--- src/rtl/fetch_if.sv ---
// Fetch sequencer bus: run/stall/branch controls in, ROM port and fetch status out.
// The master modport is the sequencer side; the slave modport is the core/ROM side.
interface fetch_if #(
  parameter int unsigned ADDR_W  = 10,
  parameter int unsigned INSTR_W = 10
);
  logic               en;
  logic               stall;
  logic               branch_valid;
  logic [ADDR_W-1:0]  branch_target;
  logic [INSTR_W-1:0] rom_data;
  logic [ADDR_W-1:0]  rom_addr;
  logic [ADDR_W-1:0]  pc;
  logic [INSTR_W-1:0] ir;
  logic               ir_valid;
  logic               PCload;
  logic               IRload;
  logic [2:0]         state_o;

  modport master (
    input  en, stall, branch_valid, branch_target, rom_data,
    output rom_addr, pc, ir, ir_valid, PCload, IRload, state_o
  );

  modport slave (
    output en, stall, branch_valid, branch_target, rom_data,
    input  rom_addr, pc, ir, ir_valid, PCload, IRload, state_o
  );
endinterface

--- src/rtl/fetch_sequencer.sv ---
// Instruction-fetch controller: presents PC to the ROM, waits ROM_WAIT cycles, loads IR,
// then advances the PC or takes a branch redirect.
module fetch_sequencer #(
  parameter int unsigned       ADDR_W   = 10,
  parameter int unsigned       INSTR_W  = 10,
  parameter int unsigned       ROM_WAIT = 0,
  parameter logic [ADDR_W-1:0] RESET_PC = '0
) (
  input  logic     clk,
  input  logic     rst,
  fetch_if.master  bus
);

  typedef enum logic [2:0] {
    StIdle  = 3'd0,
    StAddr  = 3'd1,
    StWait  = 3'd2,
    StLoad  = 3'd3,
    StStall = 3'd4
  } state_e;

  // Counter preload so that WAIT lasts exactly ROM_WAIT cycles.
  localparam logic [3:0] WaitInit = (ROM_WAIT == 0) ? 4'd0 : 4'(ROM_WAIT - 1);

  state_e             state_q, state_d;
  logic [ADDR_W-1:0]  pc_q, pc_d;
  logic [INSTR_W-1:0] ir_q, ir_d;
  logic               ir_valid_q, ir_valid_d;
  logic [3:0]         wait_cnt_q, wait_cnt_d;

  always_ff @(posedge clk) begin
    if (rst) begin
      state_q    <= StIdle;
      pc_q       <= RESET_PC;
      ir_q       <= '0;
      ir_valid_q <= 1'b0;
      wait_cnt_q <= '0;
    end else begin
      state_q    <= state_d;
      pc_q       <= pc_d;
      ir_q       <= ir_d;
      ir_valid_q <= ir_valid_d;
      wait_cnt_q <= wait_cnt_d;
    end
  end

  always_comb begin
    state_d    = state_q;
    pc_d       = pc_q;
    ir_d       = ir_q;
    ir_valid_d = 1'b0;
    wait_cnt_d = wait_cnt_q;
    // A redirect overrides whatever the FSM was doing, including a pending IR load.
    if (bus.branch_valid) begin
      pc_d       = bus.branch_target;
      wait_cnt_d = '0;
      state_d    = bus.en ? StAddr : StIdle;
    end else begin
      unique case (state_q)
        StIdle: begin
          if (bus.en) state_d = StAddr;
        end
        StAddr: begin
          if (ROM_WAIT == 0) begin
            state_d = StLoad;
          end else begin
            wait_cnt_d = WaitInit;
            state_d    = StWait;
          end
        end
        StWait: begin
          if (wait_cnt_q == 4'd0) state_d = StLoad;
          else                    wait_cnt_d = wait_cnt_q - 4'd1;
        end
        StLoad: begin
          ir_d       = bus.rom_data;
          pc_d       = pc_q + ADDR_W'(1);
          ir_valid_d = 1'b1;
          if (bus.stall)   state_d = StStall;
          else if (bus.en) state_d = StAddr;
          else             state_d = StIdle;
        end
        StStall: begin
          if (!bus.stall) state_d = bus.en ? StAddr : StIdle;
        end
        default: state_d = StIdle;
      endcase
    end
  end

  assign bus.rom_addr = pc_q;
  assign bus.pc       = pc_q;
  assign bus.ir       = ir_q;
  assign bus.ir_valid = ir_valid_q;
  assign bus.state_o  = state_q;
  assign bus.IRload   = (state_q == StLoad) & ~bus.branch_valid;
  assign bus.PCload   = (state_q == StLoad) | bus.branch_valid;

endmodule
--- src/flat_wrapper.sv ---
// flat-port wrapper written by rule: the top's interface ports become plain ports
module fetch_sequencer_flat 
#(
  parameter int unsigned       ADDR_W   = 10,
  parameter int unsigned       INSTR_W  = 10,
  parameter int unsigned       ROM_WAIT = 0,
  parameter logic [ADDR_W-1:0] RESET_PC = '0
)
  (clk, rst, bus_en, bus_stall, bus_branch_valid, bus_branch_target, bus_rom_data, bus_rom_addr, bus_pc, bus_ir, bus_ir_valid, bus_PCload, bus_IRload, bus_state_o);
  fetch_if #(.ADDR_W(ADDR_W), .INSTR_W(INSTR_W)) bus_i ();
  input  logic clk;
  input  logic rst;
  input wire logic [$bits(bus_i.en)-1:0] bus_en;
  input wire logic [$bits(bus_i.stall)-1:0] bus_stall;
  input wire logic [$bits(bus_i.branch_valid)-1:0] bus_branch_valid;
  input wire logic [$bits(bus_i.branch_target)-1:0] bus_branch_target;
  input wire logic [$bits(bus_i.rom_data)-1:0] bus_rom_data;
  output wire logic [$bits(bus_i.rom_addr)-1:0] bus_rom_addr;
  output wire logic [$bits(bus_i.pc)-1:0] bus_pc;
  output wire logic [$bits(bus_i.ir)-1:0] bus_ir;
  output wire logic [$bits(bus_i.ir_valid)-1:0] bus_ir_valid;
  output wire logic [$bits(bus_i.PCload)-1:0] bus_PCload;
  output wire logic [$bits(bus_i.IRload)-1:0] bus_IRload;
  output wire logic [$bits(bus_i.state_o)-1:0] bus_state_o;
  assign bus_i.en = bus_en;
  assign bus_i.stall = bus_stall;
  assign bus_i.branch_valid = bus_branch_valid;
  assign bus_i.branch_target = bus_branch_target;
  assign bus_i.rom_data = bus_rom_data;
  assign bus_rom_addr = bus_i.rom_addr;
  assign bus_pc = bus_i.pc;
  assign bus_ir = bus_i.ir;
  assign bus_ir_valid = bus_i.ir_valid;
  assign bus_PCload = bus_i.PCload;
  assign bus_IRload = bus_i.IRload;
  assign bus_state_o = bus_i.state_o;
  fetch_sequencer #(.ADDR_W(ADDR_W), .INSTR_W(INSTR_W), .ROM_WAIT(ROM_WAIT), .RESET_PC(RESET_PC)) u_core (.clk(clk), .rst(rst), .bus(bus_i));
endmodule
--- config.mk ---
export PLATFORM = ihp-sg13g2
export DESIGN_NAME = fetch_sequencer_flat
export DESIGN_NICKNAME = d
export VERILOG_FILES = /design/src/rtl/fetch_if.sv /design/src/rtl/fetch_sequencer.sv /design/src/flat_wrapper.sv
export SDC_FILE = /design/constraint.sdc
export NUM_CORES = 1
export LEC_CHECK = 0
export ABC_AREA = 1
export ABC_CLOCK_PERIOD_IN_PS = 1400
export BUFFER_PORTS_ARGS = -buffer_cell sg13g2_buf_2
export CAP_MARGIN = 15
export CORE_MARGIN = 20
export CORE_UTILIZATION = 50
export DETAILED_ROUTE_END_ITERATION = 7
export GPL_TIMING_DRIVEN = 0
export MAX_ROUTING_LAYER = Metal4
export PLACE_DENSITY = 0.81
export SLEW_MARGIN = 0
export SYNTH_ARGS = -nofsm -noshare
export SYNTH_HDL_FRONTEND = slang
export SYNTH_SLANG_ARGS = --single-unit
--- constraint.sdc ---
create_clock -name clk -period 1.4 [get_ports clk]
set_clock_uncertainty 0.1 [all_clocks]
set_input_delay 0.07 -clock clk [delete_from_list [all_inputs] [get_ports clk]]
set_output_delay 0.07 -clock clk [all_outputs]
set_load 0.02 [all_outputs]
== Word-level counts from Yosys, hierarchy flattened ==
Cells that the tools add are included.
Widths: inputs -> output; s select.

* $add $sub $neg: 2
* Bitwise logic cells: 4
* Reduce and logical (&&, ||, !) cells: 7
* Mux-type cells: 10
* Equality and inequality tests: 7

{| class="wikitable"
|+ Operator list
! kind !! number
|-
| $mux 10 || 2
|-
| $mux 3 || 5
|-
| $pmux 3 s5 || 1
|-
| $add 10x1->10 const B || 1
|-
| $eq 3x2->1 const B || 2
|-
| $ne 3x3->1 const B || 2
|-
| $logic_not 4->1 || 1
|-
| $reduce_and 2->1 || 2
|-
| $sub 4x1->4 const B || 1
|-
| $eq 3x1->1 const B || 1
|-
| $eq 3x3->1 const B || 1
|-
| $logic_not 3->1 || 1
|-
| $ne 3x2->1 const B || 1
|-
| $reduce_and 3->1 || 1
|-
| $mux 1 || 2
|-
| $not 1->1 || 2
|-
| $reduce_bool 2->1 || 1
|-
| $reduce_or 2->1 || 1
|-
| $and 1x1->1 || 1
|-
| $or 1x1->1 || 1
|}

* Output and inout bits: 36
* Logic and storage cells: 35
* Register bits: 28
* Input bits: 25

== Longest topological paths before layout ==
Gate-level depths: netlist of run 1.

* Word-level depth: 4
* Mapped depth: 9
* Gate-level depth less buffers: 9

== Worst setup path before layout of run 1 ==
Ideal clock, no wire load.

* Path kind: reg2reg
* Start: register u_core.pc_q[0] (netlist: u_core.bus.pc[0])
* End: register u_core.pc_q[9] (netlist: u_core.bus.pc[9])
* Required time: 1.174 ns
* Setup time: 0.126 ns
* Period minus slack after synthesis: 1.198 ns
* Path slack: 0.202 ns
* Stages on the path, launching flop included: 10
* Path buffers: 0
* Arrival time: 0.972 ns
* Path through: dfrbpq_1 nand2_2 nor3_2 nand3_1 nor3_2 nand2_1 nand2_1 nand2_1 nand2_1 a21oi_2

* Cells in the longest elaborated chain, start to end: 3

{| class="wikitable"
|+ Ends and longest elaborated chain
! what !! RTL line !! RTL
|-
| from (decl) || fetch_sequencer.sv:26 || <nowiki>logic [ADDR_W-1:0] pc_q, pc_d;</nowiki>
|-
| from (signal assigned) || fetch_sequencer.sv:40 || <nowiki>pc_q <= pc_d;</nowiki>
|-
| $add 10x1->10 || fetch_sequencer.sv:77 || <nowiki>pc_d = pc_q + ADDR_W'(1);</nowiki>
|-
| $mux 10 || fetch_sequencer.sv:59 || <nowiki>unique case (state_q)</nowiki>
|-
| $mux 10 || fetch_sequencer.sv:54 || <nowiki>if (bus.branch_valid) begin</nowiki>
|}

Every way passes these cells. The select of a mux whose other input is x is not followed.
A chain may end at the register's enable or synchronous reset.

== Worst setup path after layout of run 1 ==
* Start: register u_core.state_q[1] (netlist: u_core.bus.state_o[1])
* End: register u_core.ir_q[1] (netlist: u_core.bus.ir[1])

* Cells in the longest elaborated chain, start to end: 2

{| class="wikitable"
|+ Ends and longest elaborated chain
! what !! RTL line !! RTL
|-
| from (decl) || fetch_sequencer.sv:25 || <nowiki>state_e state_q, state_d;</nowiki>
|-
| from (signal assigned) || fetch_sequencer.sv:33 || <nowiki>state_q <= StIdle;</nowiki>
|-
| from (signal assigned) || fetch_sequencer.sv:39 || <nowiki>state_q <= state_d;</nowiki>
|-
| $eq 3x2->1 || fetch_sequencer.sv:59 ||
|-
| $reduce_and 2->1 (no line) || n/a ||
|-
| to (signal assigned) || fetch_sequencer.sv:41 || <nowiki>ir_q <= ir_d;</nowiki>
|-
| to (decl) || fetch_sequencer.sv:27 || <nowiki>logic [INSTR_W-1:0] ir_q, ir_d;</nowiki>
|}

Every way passes these cells.

==> results of run 1 <==
cells in the mapped netlist:
cell,number,share of area
dfrbpq_1,28,0.52
nand2b_1,4,0.014
buf_2,2,0.0069
nor2_2,3,0.012
nand2_1,18,0.049
a22oi_1,9,0.037
nor3_1,5,0.017
a21oi_2,1,0.0055
tiehi,1,0.0027
xnor2_1,2,0.011
nor3_2,2,0.012
buf_1,14,0.038
nor2_1,9,0.025
o21ai_1,18,0.062
or3_1,1,0.0048
nand3_1,11,0.038
nor2b_1,1,0.0034
a21oi_1,19,0.065
inv_1,31,0.064
nand3b_1,1,0.0048
nand2_2,2,0.0082
power by group:
group,switching (mW),total [mW],internal [mW]
clock network,0.159,0.291,0.132
registers,0.0141,1.12,1.10
logic,0.0967,0.187,0.0904
total,0.269,1.60,1.33
per-stage QoR:
| step | cell area [um^2] | std cells | setup WS, ns | power (mW) | hold slack (ns) |
|---|---|---|---|---|---|
| floorplan | 2840 | 209 | 0.2020 | 1.217 | 0.05153 |
| global placement | 3375 | 268 | 0.1475 | 1.283 | 0.1351 |
| detailed placement | 3418 | 274 | 0.01997 | 1.289 | 0.1385 |
| CTS | 3754 | 295 | 0.05737 | 1.602 | 0.0007847 |
| global route | 3819 | 302 | 0.01634 | 1.653 | 0.005776 |
| finish | 3819 | 302 | 0.1482 | 1.596 | 0.008617 |
cells in the final DEF, fill, tap and decap left out, drive strengths merged:
master,synthesis,layout
a21oi,20,20
a22oi,9,9
buf,16,92
dfrbpq,28,28
dlygate4sd3,0,17
inv,31,31
nand2,20,20
nand2b,4,4
nand3,11,11
nand3b,1,1
nor2,12,12
nor2b,1,1
nor3,7,7
o21ai,18,18
or3,1,1
tiehi,1,28
xnor2,2,2
registers in the layout, indices dropped and copies added, names as in the netlist:
signal,count
u_core.bus.pc,10
u_core.wait_cnt_q,4
u_core.bus.ir,10
u_core.bus.ir_valid,1
u_core.bus.state_o,3
logic make-up after synthesis:
family / after synthesis
AO/OA/AOI/OAI: 47
XOR/XNOR: 2
buffers and inverters: 47
flip-flops: 28
other: 1
AND/OR/NAND/NOR: 57
area by class of cell:
class                      count  share of cell area
inverter                      31             0.04418
timing repair buffer          88              0.2375
tie                           28             0.05321
clock buffer                   5             0.01900
sequential                    28              0.3591
buffer                        16             0.03135
multi-input combinational    106              0.2556
routing by layer:
layer | GRT usage | vias to the layer above | part of all wire
Metal3 | 0.09626 | 23 | 0.42
Metal1 | - | 821 | -
Metal5 | - | - | 0
Metal2 | 0.1912 | 637 | 0.55
Metal4 | 0 | 0 | 0.029
tightest hold or removal path, stage by stage:
cell,delay [ns]
buf_2,0.06
a22oi_1,0.08
o21ai_1,0.06
path summary, 6_finish.rpt:
path | start | endpoint | slack, ns | cells after the start
max | u_core.bus.state_o[1] | u_core.bus.ir[1] | 0.15 | 7
min | bus_branch_target[8] | u_core.bus.pc[8] | 0.009 | 3
max reg2reg | u_core.bus.state_o[1] | u_core.bus.ir[1] | 0.15 | 7
min reg2reg | u_core.wait_cnt_q[3] | u_core.wait_cnt_q[3] | 0.22 | 2
repair_timing:
item,in CTS,in global routing
endpoints found under the setup margin,5,10
pin swaps,0,2
endpoints found under the hold margin,17,1
setup buffers,0,6
gates resized for setup,1,1
hold buffers,16,1
==> out/results.tsv, run 1 <==
metric	value	unit
drc	0	
drtAntennaViolNets	0	
relSlewSlack	0.9225	
status	completed	
hold_viol	0	
vias	1481	
drt_iter0_markers	51	
min_path_type	in2reg	
synth_cells	182	
synth_mux_area_frac	0	
crit_buf_inv	3	
path_cells	nand2_1 -> nor2_2 -> inv_1 -> nor2_2 -> buf_2 -> buf_1 -> a21oi_1	
drv_fanout	0	
route.metal3.wl	2552	um
wl_per_cell	20.27	um
synth-compound-area-share	0.1694	
fin_nets	329	
synth_comb_area_leader	simple AND/OR/NAND/NOR gates	
p_leak	90.31	nW
synth_simple_gate_area_frac	0.1888	
grt_pass1_wl	9568	um
wirelength	6122	um
final.period_utilization	0.8942	
hpwl	4712	um
dr_wl_metal4	180	um
start_util	0.5361	
crit_path_end_kind	flop	
die_w	112.7	um
synthToLayoutAreaGrowth	44.47	%
setup_violations	0	
cts_root_buf	buf_4	
avgSynthCellArea	14.53	um^2
rsz0062_at_grt	false	
num_antenna_cells	0	
nFillCells	235	
maxCapViolCount	0	
fmax	798.8	MHz
htreeDepth	2	
grt_pass1_vias	1509	
gp_congestion	0.6563	
ys_types	21	
multi_input_area	976.1	um^2
worstMarginPinSlew	0.1944	ns
area.sequential	1372	um^2
path_clk_slew	0.05	ns
crit_type	reg2reg	
cpPeakStageDelay	0.22	ns
antenna_found_initial	0	
crit_family	buffers and inverters	
ios	61	
ys_seq_elements	28	
worstPathArrival	1.22	ns
viasPerCell	4.904	
ys_seq_area_frac	0.5189	
critPathMostFrequentCell	nor2_2	
cts_buffer_depth	2	
tns	0	ns
cp_max_fo	8	
grtUsageTotal	0.09587	
core_area	4932	um^2
critPathSlowestCell	dfrbpq_1	
final-max-slew-violation-count	0	
ir_drop	0.002774	V
die_area	12700	um^2
power_density	418.0	nW/um^2
wl_metal2	3390	um
cp.required	1.37	ns
drive_gt1_frac	0.2483	
postLayoutCoreUtil	0.7745	
cts_made_buffers	5	
start_kind	flop	
taps	0	
gr-total-overflow	0	
cts_tree	built	
rows	18	
synth-xor-area-share	0.01098	
die_h	112.7	um
yosys_warnings	1	
clock_latency	0.20	ns
synth_area	2644	um^2
clock_sinks	28	
first_pass_iters	6	
period_needed	1.252	ns
grt_max_degree	9	
io_buffer_count	59	
No activity file was read; power rests on OpenSTA's default activity.
==> run 2, diff against run 1 <==
--- a/config.mk
+++ b/config.mk
@@ -6,15 +6,17 @@
 export NUM_CORES = 1
 export LEC_CHECK = 0
 export ABC_AREA = 1
-export ABC_CLOCK_PERIOD_IN_PS = 1400
+export ABC_CLOCK_PERIOD_IN_PS = 1300
 export BUFFER_PORTS_ARGS = -buffer_cell sg13g2_buf_2
 export CAP_MARGIN = 15
+export CELL_PAD_IN_SITES_DETAIL_PLACEMENT = 0
+export CELL_PAD_IN_SITES_GLOBAL_PLACEMENT = 1
 export CORE_MARGIN = 20
-export CORE_UTILIZATION = 50
+export CORE_UTILIZATION = 37
 export DETAILED_ROUTE_END_ITERATION = 7
 export GPL_TIMING_DRIVEN = 0
 export MAX_ROUTING_LAYER = Metal4
-export PLACE_DENSITY = 0.81
+export PLACE_DENSITY_LB_ADDON = 0.1
 export SLEW_MARGIN = 0
 export SYNTH_ARGS = -nofsm -noshare
 export SYNTH_HDL_FRONTEND = slang
==> constraint.sdc (replaced) <==
create_clock -name clk -period 1.3 [get_ports clk]
set_clock_uncertainty 0.1 [all_clocks]
set_input_delay 0.065 -clock clk [delete_from_list [all_inputs] [get_ports clk]]
set_output_delay 0.065 -clock clk [all_outputs]
set_load 0.02 [all_outputs]
==> run 2 against run 1 <==
  * Sequential cell count unchanged
  * Clock power grew 11%
  * Non-clock buffer count increased by 9
  * Core utilization decreased by 18 points
  * Register-to-register slack lost 0.08 ns
  * Sequential power up 8%
  * Count of clock-buffer cells in the layout did not move
  * Setup slack got worse by 0.080 ns
  * Critical endpoint is now u_core.bus.pc[9]
==> out/results.tsv, run 2 (synthesis gave the netlist of run 1 again) <==
metric	value	unit	change
die_w	124.5	um	+10%
fin_nets	338		+2.7%
ir_drop	0.004505	V	+62%
ios	61		unchanged
drtAntennaViolNets	0		unchanged
cts_made_buffers	5		unchanged
critPathSlowestCell	dfrbpq_2		
die_h	124.5	um	+10%
grt_max_degree	9		unchanged
worst_slack	0.06785	ns	-0.08033 ns
reg2reg_to	u_core.bus.pc[9]		
critPathMostFrequentCell	nand2_1		
tns	0	ns	unchanged
viasPerCell	4.801		-2.1%
core_area	6668	um^2	+35%
antenna_found_initial	0		unchanged
p_leak	194.3	nW	+120%
drt_iter0_markers	64		+25%
clock_sinks	28		unchanged
mostFrequentLayoutCells	buf_2, inv_1, buf_1, tiehi, dfrbpq_1		
nFillCells	364		+55%
power_density	438.6	nW/um^2	+4.9%
postLayoutCoreUtil	0.5951		-0.1794
synthToLayoutAreaGrowth	50.10	%	
die_area	15510	um^2	+22%
worstMarginPinSlew	0.2198	ns	+0.02539 ns
rsz0062_at_grt	true		
cpPeakStageDelay	0.20	ns	-0.02 ns
place_ws	-0.1123	ns	-0.1322 ns
start_kind	flop		
drv_fanout	0		unchanged
total_power	1.740	mW	+9.0%
path_clk_slew	0.05	ns	about the same
hold_viol	0		unchanged
grt_pass1_wl	9662	um	+0.98%
hpwl	4873	um	+3.4%
hold_depth	3		unchanged
layout_commonest_cell	buf_2		
grtUsageTotal	0.07810		-0.01777
wirelength	6251	um	+2.1%
start_util	0.3965		-0.1396
num_antenna_cells	0		unchanged
period_needed	1.232	ns	-0.01967 ns
worstPathArrival	1.22	ns	about the same
drive_gt1_frac	0.2765		+0.02818
setup_violations	0		unchanged
cp.required	1.29	ns	-0.08 ns
r2r_cells	10		+3
dp_cells	274		unchanged
crit_path_end_kind	flop		
cts_buffer_depth	2		unchanged
final-max-slew-violation-count	0		unchanged
rows	21		+3
first_pass_iters	4		-2
min_path_type	in2reg		
vias	1493		+0.81%
taps	0		unchanged
cp_max_fo	3		-5
cts_root_buf	buf_4		
fin_cells	311		+3.0%
fmax	811.6	MHz	+1.6%
status	completed		
path_cells	nand2_2 -> nor3_2 -> nand3_1 -> buf_4 -> nor3_2 -> nand2_1 -> nand2_1 -> nand2_1 -> nand2_1 -> a21oi_2		
hp-start	bus_branch_target[3]		
htreeDepth	2		unchanged
grt_pass1_vias	1548		+2.6%
maxCapViolCount	0		unchanged
gp_congestion	0.6431		-2.0%
cts_tree	built		
wl_per_cell	20.10	um	-0.85%
relSlewSlack	0.9124		-0.01013
final.period_utilization	0.9478		+0.05365
hold_end	u_core.bus.pc[3]		
rrSetupSlack	0.07	ns	-0.08 ns
gr-total-overflow	0		unchanged
io_buffer_count	59		unchanged
clock_latency	0.20	ns	about the same
drc	0		unchanged
crit_type	reg2reg		
reg2reg_from	u_core.bus.pc[0]		
==> run 2: timing repair <==
item / 4_1_cts / 5_1_grt
pin swaps: 2 / 7
endpoints found under the setup margin: 11 / 11
hold buffers: 20 / 0
cloned: 0 / 0
endpoints found under the hold margin: 19 / 0
resized for setup: 3 / 11
setup buffers: 4 / 8
==> run 2: power by group <==
part	total [mW]	internal [mW]	switching (mW)
clock	0.323	0.143	0.181
sequential	1.21	1.19	0.0145
combinational	0.210	0.105	0.105
total	1.74	1.44	0.301
==> run 2: critical path: cells and delay by family, from the launching register on <==
kind	cells	cell delay, ns
buffers and inverters	1	0.10
AOI/OAI and AO/OA	1	0.05
and+or+nand+nor	8	0.67
DFF	1	0.20
==> run 2: metrics by stage <==
stage	instance area, um^2	hold WS [ns]
after global routing	3968	0.001024
final	3968	0.009834
after CTS	3861	0.0009470
after floorplan	2840	0.04653
after global placement	3375	0.1289
after detailed placement	3418	0.1310
==> run 2: worst max-delay path by stage <==
stage                           from               end  slack [ns]  cells after the start
2_1_floorplan       u_core.bus.pc[0]  u_core.bus.pc[9]        0.10                      9
3_3_place_gp        u_core.bus.pc[1]  u_core.bus.pc[9]       0.005                      9
3_5_place_dp   u_core.bus.state_o[1]  u_core.bus.ir[6]       -0.11                      8
4_1_cts        u_core.bus.state_o[0]        bus_IRload      -0.007                      7
5_1_grt             u_core.bus.pc[0]  u_core.bus.pc[9]       -0.03                      9
6_report            u_core.bus.pc[0]  u_core.bus.pc[9]        0.07                     10
==> run 2: area by class of cell <==
cell class                 count  area (um^2)  area share
buffer                        16        134.3     0.03384
clock buffer                   5        72.58     0.01829
sequential                    28         1383      0.3484
multi-input combinational    106        979.8      0.2469
tie                           28        203.2     0.05121
timing repair buffer          97         1025      0.2583
inverter                      31        170.6     0.04298
==> run 2: routing by layer <==
layer,global-route usage,up-vias,wire length [um]
Metal3,0.09128,6,2707
Metal2,0.1388,651,3507
Metal4,0,0,36
Metal5,-,-,0
Metal1,-,836,-
